[src/rtl/fetch_unit.sv]
// Instruction-fetch stage: program counter, ROM addressing and the IF/ID register.
// Optional self-jump halt detection is compiled in with `define HALT_DETECT_EN.
module fetch_unit #(
  parameter int unsigned ADDR_W   = 5,
  parameter int unsigned DATA_W   = 32,
  parameter int unsigned RESET_PC = 0
) (
  input  logic              clk,
  input  logic              rst,
  input  logic              stall,
  input  logic              redirect_valid,
  input  logic [ADDR_W-1:0] redirect_pc,
  output logic [ADDR_W-1:0] rom_addr,
  input  logic [DATA_W-1:0] rom_data,
  output logic [DATA_W-1:0] if_instr,
  output logic [ADDR_W-1:0] if_pc,
  output logic [ADDR_W-1:0] if_pc_plus1,
  output logic              if_valid,
  output logic              halted
);

  localparam logic [ADDR_W-1:0] PC_INIT = ADDR_W'(RESET_PC);

  logic [ADDR_W-1:0] pc;
  logic [ADDR_W-1:0] pc_inc;
  logic              halt_hit;

  assign rom_addr = pc;
  assign pc_inc   = pc + ADDR_W'(1);

  // Control priority: redirect_valid beats stall; a redirect always flushes the
  // IF/ID slot (if_valid=0) and loads redirect_pc, while stall alone freezes pc
  // and every IF/ID output. if_pc/if_pc_plus1 keep their last fetched values on
  // a flush so decode sees stable operands alongside if_valid=0.
  always_ff @(posedge clk or posedge rst) begin
    if (rst) begin
      pc          <= PC_INIT;
      if_instr    <= '0;
      if_pc       <= '0;
      if_pc_plus1 <= '0;
      if_valid    <= 1'b0;
    end else if (redirect_valid) begin
      pc       <= redirect_pc;
      if_instr <= '0;
      if_valid <= 1'b0;
    end else if (!stall) begin
      if (halted) begin
        if_valid <= 1'b0;
      end else begin
        if_instr    <= rom_data;
        if_pc       <= pc;
        if_pc_plus1 <= pc_inc;
        if_valid    <= 1'b1;
        pc          <= halt_hit ? pc : pc_inc;
      end
    end
  end

`ifdef HALT_DETECT_EN
  // A J-format word (opcode 000010) whose target is its own address spins forever.
  assign halt_hit = (rom_data[31:26] == 6'b000010) && (rom_data[ADDR_W-1:0] == pc);

  always_ff @(posedge clk or posedge rst) begin
    if (rst) begin
      halted <= 1'b0;
    end else if (redirect_valid) begin
      halted <= 1'b0;
    end else if (!stall && !halted && halt_hit) begin
      halted <= 1'b1;
    end
  end
`else
  assign halt_hit = 1'b0;
  assign halted   = 1'b0;
`endif

endmodule

[config.mk]
export PLATFORM = ihp-sg13g2
export DESIGN_NAME = fetch_unit
export DESIGN_NICKNAME = d
export VERILOG_FILES = /design/src/rtl/fetch_unit.sv
export SDC_FILE = /design/constraint.sdc
export NUM_CORES = 1
export LEC_CHECK = 0
export BUFFER_PORTS_ARGS = -buffer_cell sg13g2_buf_2
export CORE_MARGIN = 20
export CORE_UTILIZATION = 49
export DETAILED_ROUTE_END_ITERATION = 10
export PLACE_DENSITY_LB_ADDON = 0.15
export SLEW_MARGIN = 30
export SYNTH_ARGS = -nofsm -noshare
export SYNTH_HDL_FRONTEND = slang
export SYNTH_SLANG_ARGS = --single-unit
[constraint.sdc]
create_clock -name clk -period 1.4 [get_ports clk]
set_input_delay 0.07 -clock clk [delete_from_list [all_inputs] [get_ports clk]]
set_output_delay 0.07 -clock clk [all_outputs]
set_load 0.02 [all_outputs]
[ihp-sg13g2_excerpts/config.mk]
# Some lines of ihp-sg13g2/config.mk
# The design's config.mk overrides what is set with ?=.
export DONT_USE_CELLS += \
sg13g2_lgcp_1 \
sg13g2_sighold \
sg13g2_slgcp_1 \
sg13g2_dfrbp_2
export IO_PLACER_V ?= Metal2
export IO_PLACER_H ?= Metal3
export MIN_ROUTING_LAYER    ?= Metal2
export MAX_ROUTING_LAYER    ?= Metal5
[ihp-sg13g2_excerpts/tech.lef]
# Some lines of ihp-sg13g2/lef/sg13g2_tech.lef
LAYER Metal1
  TYPE ROUTING ;
  DIRECTION HORIZONTAL ;
  PITCH 0.42 ;
  WIDTH 0.16 ;
END Metal1
LAYER Metal2
  TYPE ROUTING ;
  DIRECTION VERTICAL ;
  PITCH 0.48 ;
  WIDTH 0.20 ;
END Metal2
LAYER Metal3
  TYPE ROUTING ;
  DIRECTION HORIZONTAL ;
  PITCH 0.42 ;
  WIDTH 0.20 ;
END Metal3
LAYER Metal4
  TYPE ROUTING ;
  DIRECTION VERTICAL ;
  PITCH 0.48 ;
  WIDTH 0.20 ;
END Metal4
LAYER Metal5
  TYPE ROUTING ;
  DIRECTION HORIZONTAL ;
  PITCH 0.42 ;
  WIDTH 0.20 ;
END Metal5
# Some lines of ihp-sg13g2/lef/sg13g2_stdcell.lef
SITE CoreSite
  CLASS CORE ;
  SIZE 0.48 BY 3.78 ;
END CoreSite
[ihp-sg13g2_excerpts/setRC.tcl]
# Some lines of ihp-sg13g2/setRC.tcl
# Resistance in kohm and capacitance in pF, per um of wire. Final timing uses extracted values instead.
set_layer_rc -layer Metal2 -resistance 2.53519E-03 -capacitance 1.69121E-04
set_layer_rc -layer Metal3 -resistance 1.54329E-03 -capacitance 1.82832E-04
set_layer_rc -layer Metal4 -resistance 6.31424E-04 -capacitance 1.66454E-04
set_layer_rc -layer Metal5 -resistance 6.84051E-04 -capacitance 8.57431E-05
set_wire_rc -signal -resistance 2.07259E-03 -capacitance 1.73072E-04
set_wire_rc -clock -resistance 2.48603E-03 -capacitance 1.44812E-04
[ihp-sg13g2_excerpts/cells.lib]
/* An excerpt, not the whole library; the values are those that the flow read. Cells: for some kinds
   of gate, the type with the most instances after synthesis. Some cells of the worst setup path
   after layout are included. Delay tables are given for some arcs of that path. Other cells,
   attributes and tables are omitted. */
/* ihp-sg13g2/lib/sg13g2_stdcell_typ_1p20V_25C.lib */
library (sg13g2_stdcell_typ_1p20V_25C) {
  delay_model : table_lookup;
  capacitive_load_unit (1,pf);
  leakage_power_unit : "1pW";
  time_unit : "1ns";
  voltage_unit : "1V";
  input_threshold_pct_fall : 50;
  input_threshold_pct_rise : 50;
  nom_temperature : 25;
  nom_voltage : 1.2;
  output_threshold_pct_fall : 50;
  output_threshold_pct_rise : 50;
  slew_lower_threshold_pct_fall : 20;
  slew_lower_threshold_pct_rise : 20;
  slew_upper_threshold_pct_fall : 80;
  slew_upper_threshold_pct_rise : 80;
  operating_conditions (sg13g2_stdcell_typ_1p20V_25C) {
    process : 1;
    temperature : 25;
    voltage : 1.2;
  }
  lu_table_template (TIMING_DELAY_7x7ds1) {
    variable_1 : input_net_transition;
    variable_2 : total_output_net_capacitance;
  }
  cell (sg13g2_a21oi_1) {
    area : 9.072;
    cell_leakage_power : 114.477;
    pin (Y) {
      direction : "output";
      function : "!((A1*A2)+B1)";
    }
    pin (A1) {
      direction : "input";
      capacitance : 0.00301392;
    }
    pin (A2) {
      direction : "input";
      capacitance : 0.00304949;
    }
    pin (B1) {
      direction : "input";
      capacitance : 0.00287829;
    }
  }
  cell (sg13g2_buf_2) {
    area : 9.072;
    cell_leakage_power : 181.545;
    pin (X) {
      direction : "output";
      function : "A";
    }
    pin (A) {
      direction : "input";
      capacitance : 0.00261926;
    }
  }
  cell (sg13g2_dfrbpq_1) {
    area : 48.9888;
    cell_leakage_power : 510.516;
    pin (Q) {
      direction : "output";
      function : "IQ";
      timing () {
        related_pin : "CLK";
        timing_sense : non_unate;
        timing_type : rising_edge;
        cell_rise (TIMING_DELAY_7x7ds1) {
          index_1 ("0.0186, 0.0966, 0.174, 0.3294, 0.6408, 1.263, 2.5074");
          index_2 ("0.001, 0.0234, 0.039, 0.0648, 0.108, 0.18, 0.3");
          values ( \
            "0.156312, 0.221556, 0.264872, 0.336742, 0.456284, 0.655461, 0.98727", \
            "0.193883, 0.259702, 0.303134, 0.374646, 0.494267, 0.693571, 1.02603", \
            "0.219552, 0.28525, 0.328671, 0.400172, 0.519756, 0.718981, 1.05283", \
            "0.258003, 0.323679, 0.367198, 0.438686, 0.558207, 0.75734, 1.0894", \
            "0.313349, 0.378983, 0.422406, 0.494019, 0.613563, 0.812697, 1.14462", \
            "0.389671, 0.455303, 0.498808, 0.570266, 0.689911, 0.889149, 1.22102", \
            "0.492522, 0.55849, 0.601935, 0.673454, 0.793027, 0.992345, 1.32417" \
          );
        }
      }
    }
    pin (CLK) {
      direction : "input";
      capacitance : 0.00276968;
    }
    pin (D) {
      direction : "input";
      capacitance : 0.00141962;
    }
    pin (RESET_B) {
      direction : "input";
      capacitance : 0.00508666;
    }
    ff (IQ,IQN) {
      clear : "RESET_B'";
      clocked_on : "CLK";
      next_state : "D";
    }
  }
  cell (sg13g2_nand2_1) {
    area : 7.2576;
    cell_leakage_power : 81.2456;
    pin (Y) {
      direction : "output";
      function : "!(A*B)";
    }
    pin (A) {
      direction : "input";
      capacitance : 0.00288593;
    }
    pin (B) {
      direction : "input";
      capacitance : 0.00297812;
    }
  }
  cell (sg13g2_o21ai_1) {
    area : 9.072;
    cell_leakage_power : 126.64;
    pin (Y) {
      direction : "output";
      function : "!((A1+A2)*B1)";
    }
    pin (A1) {
      direction : "input";
      capacitance : 0.00337155;
    }
    pin (A2) {
      direction : "input";
      capacitance : 0.0033406;
    }
    pin (B1) {
      direction : "input";
      capacitance : 0.00320963;
    }
  }
  cell (sg13g2_or4_1) {
    area : 14.5152;
    pin (X) {
      direction : "output";
      function : "(A+B+C+D)";
      timing () {
        related_pin : "D";
        timing_sense : positive_unate;
        timing_type : combinational;
        cell_fall (TIMING_DELAY_7x7ds1) {
          index_1 ("0.0186, 0.0966, 0.174, 0.3294, 0.6408, 1.263, 2.5074");
          index_2 ("0.001, 0.0234, 0.039, 0.0648, 0.108, 0.18, 0.3");
          values ( \
            "0.140717, 0.227439, 0.269335, 0.331066, 0.429531, 0.590212, 0.856676", \
            "0.166576, 0.253652, 0.295168, 0.357419, 0.455544, 0.61642, 0.883114", \
            "0.190548, 0.278023, 0.319844, 0.382225, 0.48088, 0.641735, 0.908405", \
            "0.228767, 0.317814, 0.359922, 0.422907, 0.522306, 0.683671, 0.950641", \
            "0.28448, 0.377771, 0.420189, 0.482628, 0.582711, 0.744735, 1.0125", \
            "0.356484, 0.462667, 0.506908, 0.571073, 0.669032, 0.830473, 1.09893", \
            "0.458188, 0.582065, 0.629707, 0.696459, 0.79715, 0.960207, 1.22607" \
          );
        }
      }
    }
    pin (A) {
      direction : "input";
      capacitance : 0.00258785;
    }
    pin (B) {
      direction : "input";
      capacitance : 0.00249715;
    }
    pin (C) {
      direction : "input";
      capacitance : 0.00246439;
    }
    pin (D) {
      direction : "input";
      capacitance : 0.00238229;
    }
  }
}
# After elaboration in Yosys (flattened, before gate mapping)
# Cells that the tools add are included.
[word_totals] input_bits=41 elab_cells=16 ff_bits=48
[classes] addsub=1 n_reduce_logical=1 n_bitwise=2 eq_ne=1 mux=6
[ops] operator="32-bit 2-to-1 mux" count=2
[ops] operator="5-bit 2-to-1 mux" count=2
[ops] operator="5-bit by 1-bit adder with 5-bit output (second input constant)" count=1
[ops] operator="1-bit 2-to-1 mux" count=2
[ops] operator="2-bit by 1-bit inequality test with 1-bit output (second input constant)" count=1
[ops] operator="1-bit NOT" count=2
[ops] operator="2-bit AND reduction" count=1

# Logic depth before layout (Yosys ltp)
[logic_depth] depth_word=3 mapped_depth=4 mapped_depth_nobuf=3

# Worst setup path after synthesis
# Ideal clock, no wire load.
[synth_path] kind="register -> register" startpoint="register pc[0], in the netlist rom_addr[0]" endpoint="register if_pc_plus1[4]" synth_period_minus_slack_ns=0.825 stages_incl_launch_ff=5 n_path_buf=1 setup_ns=0.120 path_slack_ns=0.575 required_ns=1.280 arrival_time_ns=0.705 cell_sequence="dfrbpq_1 > buf_8 > nand4_1 > or4_1 > nand3_1"
[synth_via] elab_chain_len=1
[synth_rtl] element="start: declaration" line_no="24" text="logic [ADDR_W-1:0] pc;"
[synth_rtl] element="start signal: assignment" line_no="43" text="pc <= redirect_pc;"
[synth_rtl] element="start signal: assignment" line_no="54" text="pc <= halt_hit ? pc : pc_inc;"
[synth_rtl] element="5-bit by 1-bit adder with 5-bit output" line_no="29" text="assign pc_inc = pc + ADDR_W'(1);"
[synth_rtl] element="end signal: assignment" line_no="52" text="if_pc_plus1 <= pc_inc;"
[synth_rtl] element="end: declaration" line_no="17" text="output logic [ADDR_W-1:0] if_pc_plus1,"
# Every way passes these cells.
# A chain may end at the register's enable or synchronous reset.

# Worst setup path in the final report
[layout_path] startpoint="register pc[1], in the netlist rom_addr[1]" endpoint="register if_pc_plus1[4]"
# Same word-level chain as after synthesis.

# Use of the excerpt's cells after synthesis
[synth_cell_usage] lib_cell="dfrbpq_1" count=48 area_um2=2351.5
[synth_cell_usage] lib_cell="nand2_1" count=37 area_um2=268.5
[synth_cell_usage] lib_cell="a21oi_1" count=35 area_um2=317.5
[synth_cell_usage] lib_cell="buf_2" count=8 area_um2=72.6
[synth_cell_usage] lib_cell="o21ai_1" count=6 area_um2=54.4
[synth_cell_usage] lib_cell="or4_1" count=2 area_um2=29.0
[synth_cell_usage] lib_cell="other types (16)" count=72 area_um2=752.9
[synth_cell_usage] lib_cell="all cells" count=208 area_um2=3846.5

# Worst setup path after layout, arc by arc
# Extracted parasitics: loads include the wires, and delays are computed at the effective capacitance, not at the whole load.
[layout_launch] kind="register -> register" launch_clk_at_ns=0.2271
[layout_path_arcs] lib_cell="dfrbpq_1" pins="CLK to Q" edges="rise to rise" wire_delay_in_ns=0.0000 input_slew_ns=0.0481 output_load_pF=0.0389 arc_delay_ns=0.2788
[layout_path_arcs] lib_cell="nand4_1" pins="B to Y" edges="rise to fall" wire_delay_in_ns=0.0004 input_slew_ns=0.1627 output_load_pF=0.0112 arc_delay_ns=0.2017
[layout_path_arcs] lib_cell="or4_1" pins="D to X" edges="fall to fall" wire_delay_in_ns=0.0001 input_slew_ns=0.1643 output_load_pF=0.0101 arc_delay_ns=0.2230
[layout_path_arcs] lib_cell="nand3_1" pins="C to Y" edges="fall to rise" wire_delay_in_ns=0.0001 input_slew_ns=0.0642 output_load_pF=0.0041 arc_delay_ns=0.0591
[layout_capture] arrival_time_ns=0.9904 required_ns=1.5046 path_slack_ns=0.5143

==> flow_summary.yaml <==
route:
  total_via_count_after_detailed_routing: 1719
  routed_wl_mm: 7.86
  drt_first_iter_violations: 58
  routed_via_density: 5.37
  post_drt_wl_per_cell_um: 24.5
  drc: 0
  drtPass1Iterations: 4
  ant_nets: 0
floorplanning:
  start_util_pct: 52.4
  die_area_sq_um: 16500
  die_h_um: 129
  core.rowCount: 22
  top_level_ports: 90
  core_footprint_sq_um: 7340
  die-width_um: 129
  nWellTaps: 0
grt:
  track_usage_pct: 6.76
  grt_first_pass_wirelength_mm: 12.2
  grt_max_degree: 9
  grt_antenna_before_repair: 0
  grt_pass1_vias: 1865
  overflow: 0
placed_design:
  gp_congestion: 0.555
  placement.io_buffers: 88
  dpl.hpwl_mm: 6.40
  post-place-cells: 309
critical_path:
  worst_reg2reg_endpoint: "if_pc_plus1[4]"
  crit_required_ps: 1500
  reg2reg_slack_ps: 510
  element_type_at_the_critical_path_end: "flop"
  critPathLaunch: "rom_addr[1]"
  timing.rr.start: "rom_addr[1]"
  rr_worst_depth: 3
  crit_path_max_fanout: 8
  crit_end: "if_pc_plus1[4]"
  worst-endpoint-arrival_ps: 990
  kind_of_start_point_of_the_critical_path: "flop"
  worstSetupPathType: "flop to flop"
clock_tree:
  cts-root-to-sink-buffers: 2
  cts_htree_levels: 3
  postCtsSetupBuffers: 0
  clk_pin_slew_ps: 50
  clock_sink_count: 48
  cts_tree: "done"
  cts-root-buf: "buf_4"
  post_cts_resize_count: 0
  clock_insertion_delay_at_the_later_pin_of_the_skew_report_ps: 230
  cts_made_buffers: 9
  cts_hold_buffers: 2
timing:
  drv_fanout: 0
  final_max_slew_viol_count: 0
  setup_viol_count_final: 0
  period_share_pct: 63.3
  worst_slew_pin_slew_ps: 249
  rsz0062_at_grt: "no"
  final.setup.tns_ps: 0
  final.min_clock_period_ps: 886
  final_hold_viol_count: 0
  fin_skew_ps: 7.15
  max-slew-margin-rel_pct: 90.1
  max_freq_ghz: 1.13
yosys:
  post_synth_inst_count: 208
  synthesized_area_divided_by_synthesized_cell_count_sq_um: 18.5
  mappedNetlistNets: 249
  mappedNetlistArea_sq_um: 3850
  synth.ff_latch_count: 48
  yosys-top-cells-count: "48 x dfrbpq_1, 37 x nand2_1, 35 x a21oi_1"
  synth_top_cells_by_area: "dfrbpq_1 61%, a21oi_1 8.3%, nand2b_1 7.5%, nand2_1 7.0%, mux2_1 2.4%"
  synth.yosys.seq_area_share_pct: 61.1
  synthesis.yosys.warnings: 1
  synth_largest_area_cell: "dfrbpq_1"
  synth_cell_type_count: 22
  synth.most_common_cell: "dfrbpq_1"
  synth_top_area_share_pct: 61.1
  postSynth.topFlopCell: "dfrbpq_1"
final_layout:
  drive_gt1_share_pct: 31.6
  antenna_cells: 0
  fillers: 382
  area_growth_syn_to_layout_pct: 26.2
  number_of_non_filler_instances_in_the_completed_layout: 320
  final_net_count: 363
power_and_ir_drop:
  static-leakage-power_nw: 183
  vdd_drop_max_mv: 3.30
  pwr_density_cell_nw_per_um2: 608
run_status:
  status: "complete, no violations"
worst_hold_path:
  hold_path.class: "input port to flop"
run:
  max_cap_violations: 0
## worst min-delay path by stage
| stage | startpoint | endpoint | slack (ps) | cells after the start |
|---|---|---|---|---|
| floorplan | redirect_pc[0] | rom_addr[0] | 170 | 2 |
| global placement | redirect_pc[1] | rom_addr[1] | 240 | 3 |
| detailed placement | redirect_pc[2] | rom_addr[2] | 240 | 3 |
| CTS | redirect_pc[0] | rom_addr[0] | 3 | 3 |
| global route | rom_data[3] | if_instr[3] | 0.9 | 3 |
| finish | redirect_pc[0] | rom_addr[0] | 10 | 3 |
## power breakdown
group	internal (mW)	total [mW]	switching, mW
clock network	0.236	0.512	0.276
logic	0.181	0.392	0.210
registers	2.00	2.05	0.0532
total	2.41	2.95	0.539
## layout make-up
type / instances / area [sq um] / share of cell area [%]
clock buffer: 9 / 131 / 2.69
inverter: 3 / 16.3 / 0.336
multi-input combinational: 140 / 1300 / 26.8
sequential: 48 / 2350 / 48.4
tie: 1 / 7.26 / 0.149
timing repair buffer: 119 / 1050 / 21.6
## layer usage
layer	track usage [%]	vias to the layer above	wire [um]
Metal1	-	944	-
Metal5	0	-	0
Metal2	16.9	757	4300
Metal4	0	0	65
Metal3	10.9	18	3490
## flip-flops by register name (all words and copies together) (netlist names)
| signal | cells |
|---|---|
| if_pc | 5 |
| if_instr | 32 |
| if_pc_plus1 | 5 |
| if_valid | 1 |
| rom_addr | 5 |
## cell families (layout without fill, tap and decap cells)
group	Yosys count	count (layout)	synth area share, %
buffers and inverters	19	131	4.81
AND/OR/NAND/NOR	87	87	19.2
AO/OA/AOI/OAI	42	42	9.95
other	1	1	0.189
flip-flops	48	48	61.1
multiplexers	6	6	2.88
XOR/XNOR	5	5	1.89
## critical path, cell delays in order, from the launching register on
cell and delay, ps:
dfrbpq_1 280, nand4_1 200, or4_1 220, nand3_1 60
## through the flow
step / util [%] / worst slack (ps) / hold slack [ps] / power [mW] / area [sq um]
3_5_place_dp: 63.9 / 361 / 238 / 2.47 / 4690
6_report: 66.1 / 514 / 13.4 / 2.95 / 4860
4_1_cts: 66.1 / 511 / 2.73 / 2.97 / 4860
3_3_place_gp: 63.9 / 420 / 238 / 2.46 / 4690
5_1_grt: 66.1 / 452 / 0.855 / 3.06 / 4860
2_1_floorplan: - / 283 / 169 / 2.29 / 3850
## cells in the final DEF, fill, tap and decap left out, types with 2 or more instances in the layout
cell / count
buf_4: 9
nand2b_1: 32
buf_1: 26
nand3_1: 7
mux2_1: 5
nand3b_1: 2
dlygate4sd3_1: 2
xor2_1: 3
xnor2_1: 2
dfrbpq_1: 48
nor2_1: 3
or4_1: 2
a21oi_1: 35
o21ai_1: 6
inv_1: 3
buf_2: 91
nor2b_1: 3
nand2_1: 37
Power figures use the tool's default switching activity.
